$ cat src/rtl/rpn_stack_pkg.sv
// Shared types and helpers for the RPN operand stack.
package rpn_stack_pkg;

    typedef enum logic [1:0] {
        StIdle,
        StRefill1,
        StRefill2
    } state_e;

    localparam logic [1:0] ERR_UNF = 2'b01;
    localparam logic [1:0] ERR_OVF = 2'b10;

    // Number of RAM reads needed to restore the two cache registers after a
    // legal operation on a stack of c entries popping p and pushing w.
    function automatic logic [1:0] refill_cnt(input int unsigned c, input logic [1:0] p,
                                              input logic w);
        logic [1:0] k;
        k = 2'd0;
        case ({p, w})
            3'b010, 3'b101: k = (c >= 3) ? 2'd1 : 2'd0;
            3'b100:         k = (c >= 4) ? 2'd2 : ((c >= 3) ? 2'd1 : 2'd0);
            default:        k = 2'd0;
        endcase
        return k;
    endfunction

endpackage

$ cat src/rtl/rpn_stack_ram.sv
// Backing store for stack entries below the two cache registers.
// One synchronous write port, one synchronous read port (1-cycle latency, no reset).
module rpn_stack_ram
    import rpn_stack_pkg::*;
#(
    parameter int unsigned DATA_W = 16,
    parameter int unsigned ADDR_W = 5,
    parameter int unsigned DEPTH  = 2 ** ADDR_W
) (
    input  logic              clk_i,
    input  logic              we_i,
    input  logic [ADDR_W-1:0] waddr_i,
    input  logic [DATA_W-1:0] wdata_i,
    input  logic [ADDR_W-1:0] raddr_i,
    output logic [DATA_W-1:0] rdata_o
);

    logic [DATA_W-1:0] mem_q [DEPTH];
    logic [DATA_W-1:0] rdata_q;

    // Write port.
    always_ff @(posedge clk_i) begin
        if (we_i) begin
            mem_q[waddr_i] <= wdata_i;
        end
    end

    // Read port, address sampled every cycle.
    always_ff @(posedge clk_i) begin
        rdata_q <= mem_q[raddr_i];
    end

    assign rdata_o = rdata_q;

endmodule

$ cat src/rtl/rpn_stack.sv
// RPN operand stack: top two entries cached in registers, the rest in RAM.
// Optional feature macro RPN_STACK_HWM_EN adds a high-water-mark output hwm_o.
module rpn_stack
    import rpn_stack_pkg::*;
#(
    parameter int unsigned DATA_W = 16,
    parameter int unsigned ADDR_W = 5,
    parameter int unsigned DEPTH  = 2 ** ADDR_W
) (
    input  logic              clk_i,
    input  logic              rst_ni,
    input  logic              op_valid_i,
    output logic              op_ready_o,
    input  logic [1:0]        pop_cnt_i,
    input  logic              wen_i,
    input  logic [DATA_W-1:0] din_i,
    output logic [DATA_W-1:0] first_o,
    output logic [DATA_W-1:0] second_o,
    output logic [ADDR_W:0]   count_o,
    output logic              empty_o,
    output logic              full_o,
    output logic              err_o,
    output logic [1:0]        err_code_o,
    input  logic              err_clr_i
`ifdef RPN_STACK_HWM_EN
    ,
    output logic [ADDR_W:0]   hwm_o
`endif
);

    localparam logic [ADDR_W+1:0] DepthExt = (ADDR_W + 2)'(DEPTH);
    localparam logic [ADDR_W:0]   DepthCnt = (ADDR_W + 1)'(DEPTH);

    state_e            state_q;
    logic              op_ready_q;
    logic              tgt_first_q;
    logic [DATA_W-1:0] first_q, second_q;
    logic [ADDR_W:0]   count_q, count_d;
    logic [1:0]        err_code_q, err_code_d;

    logic              accept, unf, ovf, legal;
    logic [ADDR_W+1:0] count_ext, next_ext;
    logic [1:0]        k;
    logic              ram_we;
    logic [ADDR_W-1:0] ram_waddr, ram_raddr;
    logic [DATA_W-1:0] ram_rdata;

    // Operation decode, error detection and next count / error state.
    always_comb begin
        accept    = op_valid_i && op_ready_q;
        count_ext = {1'b0, count_q};
        next_ext  = count_ext - {{ADDR_W{1'b0}}, pop_cnt_i} + {{(ADDR_W + 1){1'b0}}, wen_i};
        unf       = (pop_cnt_i == 2'd3) || ({{ADDR_W{1'b0}}, pop_cnt_i} > count_ext);
        // next_ext wraps on underflow, so only trust it when popping is legal
        ovf       = !unf && (next_ext > DepthExt);
        legal     = accept && !unf && !ovf;
        k         = legal ? refill_cnt(32'(count_q), pop_cnt_i, wen_i) : 2'd0;
        count_d   = legal ? next_ext[ADDR_W:0] : count_q;

        // A new error in the same cycle as a clear wins.
        err_code_d = err_clr_i ? 2'b00 : err_code_q;
        if (accept && unf) err_code_d = err_code_d | ERR_UNF;
        if (accept && ovf) err_code_d = err_code_d | ERR_OVF;
    end

    // RAM port addressing; modular arithmetic on the low bits is exact since
    // illegal operations never reach the RAM.
    always_comb begin
        ram_we    = legal && (pop_cnt_i == 2'd0) && wen_i && (count_q >= (ADDR_W + 1)'(2));
        ram_waddr = count_q[ADDR_W-1:0] - ADDR_W'(2);
        // In StRefill2 count_q already holds c-2, so c-4 is count_q-2.
        ram_raddr = (state_q == StRefill2) ? count_q[ADDR_W-1:0] - ADDR_W'(2)
                                           : count_q[ADDR_W-1:0] - ADDR_W'(3);
    end

    rpn_stack_ram #(
        .DATA_W (DATA_W),
        .ADDR_W (ADDR_W),
        .DEPTH  (DEPTH)
    ) u_ram (
        .clk_i   (clk_i),
        .we_i    (ram_we),
        .waddr_i (ram_waddr),
        .wdata_i (second_q),
        .raddr_i (ram_raddr),
        .rdata_o (ram_rdata)
    );

    // Control FSM, cache registers, count and sticky error state.
    always_ff @(posedge clk_i) begin
        if (!rst_ni) begin
            state_q     <= StIdle;
            op_ready_q  <= 1'b1;
            tgt_first_q <= 1'b0;
            first_q     <= '0;
            second_q    <= '0;
            count_q     <= '0;
            err_code_q  <= 2'b00;
        end else begin
            count_q    <= count_d;
            err_code_q <= err_code_d;
            unique case (state_q)
                StIdle: begin
                    if (legal) begin
                        case ({pop_cnt_i, wen_i})
                            3'b001: begin
                                second_q <= first_q;
                                first_q  <= din_i;
                            end
                            3'b011, 3'b101: first_q <= din_i;
                            3'b010:         first_q <= second_q;
                            default: ;
                        endcase
                        // A lone refill after pop-2 restores first, otherwise second.
                        tgt_first_q <= (pop_cnt_i == 2'd2) && !wen_i && (k == 2'd1);
                        state_q     <= (k == 2'd2) ? StRefill2 :
                                       (k == 2'd1) ? StRefill1 : StIdle;
                        op_ready_q  <= (k == 2'd0);
                    end
                end
                StRefill2: begin
                    first_q     <= ram_rdata;
                    tgt_first_q <= 1'b0;
                    state_q     <= StRefill1;
                end
                StRefill1: begin
                    if (tgt_first_q) begin
                        first_q <= ram_rdata;
                    end else begin
                        second_q <= ram_rdata;
                    end
                    state_q    <= StIdle;
                    op_ready_q <= 1'b1;
                end
                default: begin
                    state_q    <= StIdle;
                    op_ready_q <= 1'b1;
                end
            endcase
        end
    end

`ifdef RPN_STACK_HWM_EN
    logic [ADDR_W:0] hwm_q, hwm_d;

    // High-water mark follows count_d; a clear restarts it from the new count.
    always_comb begin
        hwm_d = err_clr_i ? '0 : hwm_q;
        if (count_d > hwm_d) hwm_d = count_d;
    end

    // High-water mark register.
    always_ff @(posedge clk_i) begin
        if (!rst_ni) begin
            hwm_q <= '0;
        end else begin
            hwm_q <= hwm_d;
        end
    end

    assign hwm_o = hwm_q;
`endif

    // Slots without a logical entry read as zero.
    assign first_o    = (count_q == '0) ? '0 : first_q;
    assign second_o   = (count_q < (ADDR_W + 1)'(2)) ? '0 : second_q;
    assign count_o    = count_q;
    assign empty_o    = (count_q == '0);
    assign full_o     = (count_q == DepthCnt);
    assign err_code_o = err_code_q;
    assign err_o      = |err_code_q;
    assign op_ready_o = op_ready_q;

endmodule

$ cat config.mk
export PLATFORM = ihp-sg13g2
export DESIGN_NAME = rpn_stack
export DESIGN_NICKNAME = d
export VERILOG_FILES = /design/src/rtl/rpn_stack_pkg.sv /design/src/rtl/rpn_stack_ram.sv /design/src/rtl/rpn_stack.sv
export SDC_FILE = /design/constraint.sdc
export NUM_CORES = 1
export LEC_CHECK = 0
export BUFFER_PORTS_ARGS = -buffer_cell sg13g2_buf_4
export CORE_AREA = 20 20 304 307
export DETAILED_ROUTE_END_ITERATION = 12
export DIE_AREA = 0 0 324 327
export PLACE_DENSITY = 0.89
export SLEW_MARGIN = 30
export SYNTH_ARGS = -nofsm -noshare
export SYNTH_HDL_FRONTEND = slang
export SYNTH_SLANG_ARGS = --single-unit
$ cat constraint.sdc
create_clock -name clk_i -period 2.35 [get_ports clk_i]
set_clock_uncertainty 0.1 [all_clocks]
set_input_delay 0.3525 -clock clk_i [delete_from_list [all_inputs] [get_ports clk_i]]
set_output_delay 0.3525 -clock clk_i [all_outputs]
set_load 0.02 [all_outputs]
==> results of run 1 <==
worst max-delay path, delay by kind of cell, from the launching register on:
kind	cells	cell delay, ns
buffers and inverters	6	0.81
AND/OR/NAND/NOR	3	0.50
AO/OA/AOI/OAI	3	0.36
flip-flops	1	0.23
multiplexers	1	0.19
power by group through the flow:
stage,Combinational [mW],Clock [mW],Sequential [mW]
after CTS,0.946,8.91,12.5
after detailed placement,0.928,0,12.6
after global placement,0.915,0,12.6
after floorplan,0.769,0,12.6
after global routing,1.06,9.27,12.5
final,1.01,8.95,12.5
synth_stat cells:
master	n
buf_16	9
dfrbpq_1	540
buf_4	32
nor3_1	10
mux4_1	144
a221oi_1	1
o21ai_1	30
nor2_2	2
tiehi	1
a21oi_2	3
buf_2	27
nand4_1	6
buf_8	49
nand2_1	83
a22oi_1	4
nor2b_1	22
nor4_2	11
or3_1	10
xor2_1	2
nand2b_1	25
nand3b_1	1
mux2_1	547
xnor2_1	5
inv_1	9
nor2b_2	2
or2_1	6
nor4_1	8
a21oi_1	64
and2_1	51
nand3_1	2
a21o_1	4
or4_1	6
buf_1	114
nor2_1	14
nor3_2	6
metal layers:
| layer | wire, µm | global-route usage, % |
|---|---|---|
| Metal5 | 95 | 0 |
| Metal4 | 5990 | 0.621 |
| Metal3 | 37900 | 16.1 |
| Metal2 | 55500 | 32.0 |
cell families after synthesis:
family	synth area share, %
compound gates	2.07
other cells	0.0149
xor+xnor	0.209
simple gates	5.18
mux	31.7
flops	54.4
buf+inv	6.47
through the flow:
stage               area, µm²  setup TNS, ns  setup slack (ns)  hold WS (ns)  total power [mW]
floorplan               52600              0             0.323         0.198              13.3
global placement        53900          -1.63            -0.130         0.200              13.5
detailed placement      53900          -7.24            -0.181         0.209              13.5
CTS                     58300              0           0.00105        0.0831              22.3
global route            58500          -3.74           -0.0972        0.0616              22.8
finish                  58500              0            0.0248         0.122              22.4
registers in the layout, summed over array words and instances, names as in the netlist:
register and cells:
count_o 6, err_code_o 2, first_q 16, op_ready_o 1, second_q 16, state_q 2
tgt_first_q 1, u_ram.mem_q 480, u_ram.rdata_o 16
how the worst max path moves through the flow:
stage | end | slack (ns) | cells past startpoint | startpoint
after detailed placement | u_ram.mem_q[17][9]$_DFFE_PP_ | -0.18 | 15 | pop_cnt_i[0]
after floorplan | u_ram.mem_q[27][10]$_DFFE_PP_ | 0.32 | 15 | pop_cnt_i[0]
after CTS | first_o[11] | 0.001 | 8 | count_o[3]$_SDFFE_PN0P_
after global placement | u_ram.mem_q[17][10]$_DFFE_PP_ | -0.13 | 15 | pop_cnt_i[0]
final | u_ram.mem_q[13][15]$_DFFE_PP_ | 0.02 | 13 | count_o[0]$_SDFFE_PN0P_
after global routing | u_ram.mem_q[20][7]$_DFFE_PP_ | -0.1 | 14 | count_o[1]$_SDFFE_PN0P_
what timing repair did:
action | in CTS | in global routing
gates resized for setup | 3 | 22
setup buffers | 0 | 11
hold endpoints to repair | 0 | 0
pin swaps | 0 | 10
endpoints found under the setup margin | 22 | 242
final cells by class:
cell class	count	share of cell area [%]
repair buffers	403	7.82
inverters	9	0.0837
flip-flops and latches	540	45.2
tie cells	540	6.70
multi-input cells	1069	32.7
clock inverters	1	0.0186
clock buffers	97	7.52
==> results.py, run 1 <==
metrics = {
    "detailed_routing": {
        "drc": 0,
        "vias_per_cell": 6.70,
        "drt-wirelength-per-cell_um": 37.4,
        "drt_iter0_drc": 1255,
        "wl_um": 99400,
        "dr.pass1.iters": 5,
        "vias": 17807,
        "ant_nets": 0,
    },
    "critical_path": {
        "r2r_setup_slack_ns": 0.02,
        "path_common_cell": "buf_1",
        "arrival_ns": 2.42,
        "cp_slowest_cell": "or4_1",
        "path_cells": "nor2b_1 > a22oi_1 > buf_2 > buf_1 > a21o_1 > nand3b_1 > buf_1 > buf_1 > a21oi_2 > buf_1 > or4_1 > buf_2 > mux2_1",
        "crit_fanout": 8,
        "worst_setup_path_end_kind": "flop",
        "start_kind": "flop",
        "path_class": "flop to flop",
        "r2r_start": "count_o[0]$_SDFFE_PN0P_",
        "rr_endpoint": "u_ram.mem_q[13][15]$_DFFE_PP_",
        "reg2regPathDepth": 13,
        "worst_ep_required_time_ns": 2.44,
        "max_stage_delay_ns": 0.30,
    },
    "sta": {
        "post-route-min-period_ns": 2.33,
        "maxSlewHeadroom_pct": 82.0,
        "hold_viol_final": 0,
        "fanout_violations": 1,
        "setup_viol": 0,
        "period_share_pct": 98.9,
        "slew_viol_final": 0,
        "fmax_ghz": 0.430,
        "worstMarginPinSlew_ns": 0.451,
    },
    "pwr": {
        "leakagePower_nw": 1900,
        "switching_power_mw": 3.46,
        "ir_drop_mv": 5.86,
        "comb_power_share_pct": 4.5,
        "clockPowerShare_pct": 39.9,
        "powerDensity_nw_per_um2": 383,
        "swShare_pct": 15.4,
        "p_seq_share_pct": 55.6,
        "p_int_mw": 19.0,
    },
    "die": {
        "start_util_pct": 60.5,
        "die_x_um": 324,
        "core_region_area_um2": 80400,
        "die_area_um2": 106000,
        "die_h_um": 327,
        "io_pins": 67,
        "tap_cells": 0,
        "fp-row-count": 75,
    },
    "grt": {
        "grt_max_degree": 17,
        "grt_pass1_wl_um": 145000,
        "grt_overflow": 0,
        "grt_usage_pct": 11.7,
        "grt_pass1_vias": 18065,
        "antenna_found_initial": 0,
    },
    "hold_path": {
        "hold_path_class": "input pin to flop",
        "worstHoldStart": "op_valid_i",
        "worst_hold_path.endpoint": "err_code_o[0]$_SDFF_PN0_",
        "min_path_cells": 3,
    },
    "layout": {
        "area_growth_pct": 20.3,
        "multi_input_area_um2": 19100,
        "final_common_cell": "mux2_1",
        "drive_gt1_share_pct": 12.3,
        "layout_common_cells": "mux2_1, tiehi, dfrbpq_1",
        "fin_util_pct": 72.8,
        "final_cells": 2659,
        "fin_nets": 2671,
        "seq_area_um2": 26500,
        "fill_cells": 2799,
        "antenna_cells": 0,
    },
    "synthesis": {
        "synth-seq-cells": 540,
        "yosysTopAreaCell": "dfrbpq_1",
        "synth.distinct_cells": 35,
        "netlist_area_um2": 48600,
        "synth_cells": 1850,
        "synth_top_cell_area_share_pct": 54.4,
        "synth_area_leaders": "dfrbpq_1, mux2_1, mux4_1",
        "yosysWarnings": 3,
        "synth.avg_cell_area_um2": 26.3,
        "yosysSeqAreaShare_pct": 54.4,
    },
    "clocking": {
        "cts_tree": "done",
        "insertion_delay_ns": 0.34,
        "cts-buffers-inserted": 85,
        "cts.sinks": 540,
        "clockRootBuffer": "buf_16",
        "clk_pin_slew_worst_paths_ns": 0.02,
        "holdBufCountCts": 0,
        "clockBufferDepth": 3,
        "h-tree-depth": 4,
    },
    "outcome": {
        "status": "complete, but fails checks",
        "violations": "max-fanout violations",
    },
    "placed_design": {
        "dp_hpwl_um": 65800,
        "dp.cells": 2550,
        "port_buffers": 66,
        "routabilityCongestion": 0.505,
    },
    "flow_run": {
        "drv_cap": 0,
    },
}
Note: power is estimated with default switching activity, not from simulation.
==> run 2, diff against run 1 <==
HOLD_SLACK_MARGIN = 0.15   (was unset)
==> run 2 against run 1 <==
The run still ends with max-fanout violations unresolved. Largest power group unchanged. Sequential power about the same. Largest cell class unchanged. First-iteration DRC count increased by 7.0%. Cell count increased by 0.15%.
==> results.py, run 2 (same netlist as run 1, synthesis figures left out) <==
metrics = {
    "outcome": {
        "status": "complete, but fails checks",
        "violations": "max-fanout violations",
    },
    "sta": {
        "slew_viol_final": 0,
        "fmax_ghz": 0.433,
        "post-route-min-period_ns": 2.31,
        "final.setup.worst_slack_ns": 0.0417,
        "hold_viol_final": 0,
        "period_share_pct": 98.2,
        "maxSlewHeadroom_pct": 82.1,
        "fanout_violations": 1,
        "setup_viol": 0,
        "worstMarginPinSlew_ns": 0.448,
    },
    "hold_path": {
        "hold_path_class": "flop to flop",
    },
    "detailed_routing": {
        "dr.pass1.iters": 5,
        "wl_um": 99500,
        "drc": 0,
        "drt-wirelength-per-cell_um": 37.4,
        "ant_nets": 0,
        "vias": 17817,
        "vias_per_cell": 6.69,
        "drt_iter0_drc": 1343,
    },
    "flow_run": {
        "drv_cap": 0,
    },
    "critical_path": {
        "crit_fanout": 8,
        "path_common_cell": "buf_1",
        "max_stage_delay_ns": 0.30,
        "start_kind": "flop",
        "cp_slowest_cell": "or4_1",
        "path_class": "flop to flop",
        "crit_buf_inv": 6,
        "worst_ep_required_time_ns": 2.44,
        "path_cells": "nor2b_1 > a22oi_1 > buf_2 > buf_1 > a21o_1 > nand3b_1 > buf_1 > buf_1 > a21oi_2 > buf_1 > or4_1 > buf_2 > mux2_1",
        "arrival_ns": 2.40,
        "crit_family": "buffers and inverters",
        "worst_setup_path_end_kind": "flop",
    },
    "grt": {
        "grt_max_degree": 17,
        "grt_pass1_wl_um": 145000,
        "grt_pass1_vias": 18080,
        "grt_overflow": 0,
        "antenna_found_initial": 0,
        "grt_usage_pct": 11.7,
    },
    "layout": {
        "layout_common_cells": "mux2_1, tiehi, dfrbpq_1",
        "largest_reg_flops": 480,
        "drive_gt1_share_pct": 12.3,
        "antenna_cells": 0,
        "area_growth_pct": 20.4,
        "design_area_um2": 58600,
        "fin_nets": 2675,
        "top_register": "u_ram.mem_q",
        "fill_cells": 2794,
        "final_common_cell": "mux2_1",
    },
    "pwr": {
        "clockPowerShare_pct": 39.9,
        "powerDensity_nw_per_um2": 383,
        "p_int_mw": 19.0,
        "comb_power_share_pct": 4.5,
        "p_seq_share_pct": 55.6,
        "switching_power_mw": 3.45,
        "leakagePower_nw": 1890,
        "ir_drop_mv": 5.86,
        "swShare_pct": 15.4,
    },
    "clocking": {
        "cts.sinks": 540,
        "clockRootBuffer": "buf_16",
        "cts-buffers-inserted": 85,
        "insertion_delay_ns": 0.34,
        "h-tree-depth": 4,
        "clockBufferDepth": 3,
        "cts_tree": "done",
        "clk_pin_slew_worst_paths_ns": 0.02,
    },
    "die": {
        "die_x_um": 324,
        "io_pins": 67,
        "die_area_um2": 106000,
        "tap_cells": 0,
        "die_h_um": 327,
        "core_region_area_um2": 80400,
        "start_util_pct": 60.5,
        "fp-row-count": 75,
    },
    "placed_design": {
        "placed_cell_area_um2": 53900,
        "dp_hpwl_um": 65800,
        "dp_slack_ns": -0.181,
        "port_buffers": 66,
        "routabilityCongestion": 0.505,
    },
}
## run 2: timing repair
action	4_1_cts	5_1_grt
gates resized for setup	3	22
setup buffers	0	11
pin swaps	0	10
hold buffers	3	1
hold endpoints to repair	2	1
setup endpoints to repair	22	242
## run 2: path summary, 6_finish.rpt
kind / startpoint / endpoint / slack (ns) / depth (start not counted)
max: count_o[0]$_SDFFE_PN0P_ / u_ram.mem_q[13][15]$_DFFE_PP_ / 0.04 / 13
min: u_ram.mem_q[1][10]$_DFFE_PP_ / u_ram.mem_q[1][10]$_DFFE_PP_ / 0.22 / 1
max reg2reg: count_o[0]$_SDFFE_PN0P_ / u_ram.mem_q[13][15]$_DFFE_PP_ / 0.04 / 13
min reg2reg: u_ram.mem_q[1][10]$_DFFE_PP_ / u_ram.mem_q[1][10]$_DFFE_PP_ / 0.22 / 1
## run 2: per-stage QoR
stage / cells / total power [mW] / setup TNS (ns) / utilization (%) / hold slack, ns
6_report: 2663 / 22.4 / 0 / 72.9 / 0.215
5_1_grt: 2663 / 22.8 / -3.74 / 72.9 / 0.223
4_1_cts: 2651 / 22.3 / 0 / 72.6 / 0.150
3_3_place_gp: 2550 / 13.5 / -1.63 / 67.0 / 0.200
2_1_floorplan: 2389 / 13.3 / 0 / - / 0.198
3_5_place_dp: 2550 / 13.5 / -7.24 / 67.0 / 0.209
## run 2: routing by layer
metal | track usage (%) | wire (µm) | vias to the layer above
Metal1 | - | - | 8348
Metal2 | 32.0 | 55800 | 8687
Metal3 | 16.1 | 37800 | 775
Metal4 | 0.621 | 5820 | 7
Metal5 | 0 | 81 | -
## run 2: power by group through the flow
stage / clock network (mW) / logic [mW] / registers [mW]
2_1_floorplan: 0 / 0.769 / 12.6
3_3_place_gp: 0 / 0.915 / 12.6
3_5_place_dp: 0 / 0.928 / 12.6
4_1_cts: 8.91 / 0.949 / 12.5
5_1_grt: 9.27 / 1.06 / 12.5
6_report: 8.94 / 1.02 / 12.5
## run 2: layout make-up
type	instances	area (µm²)	area share [%]
Multi-Input combinational cell	1069	19100	32.6
Tie cell	540	3920	6.69
Clock inverter	1	10.9	0.0186
Sequential cell	540	26500	45.2
Inverter	9	49.0	0.0836
Clock buffer	97	4400	7.51
Timing Repair Buffer	407	4640	7.92
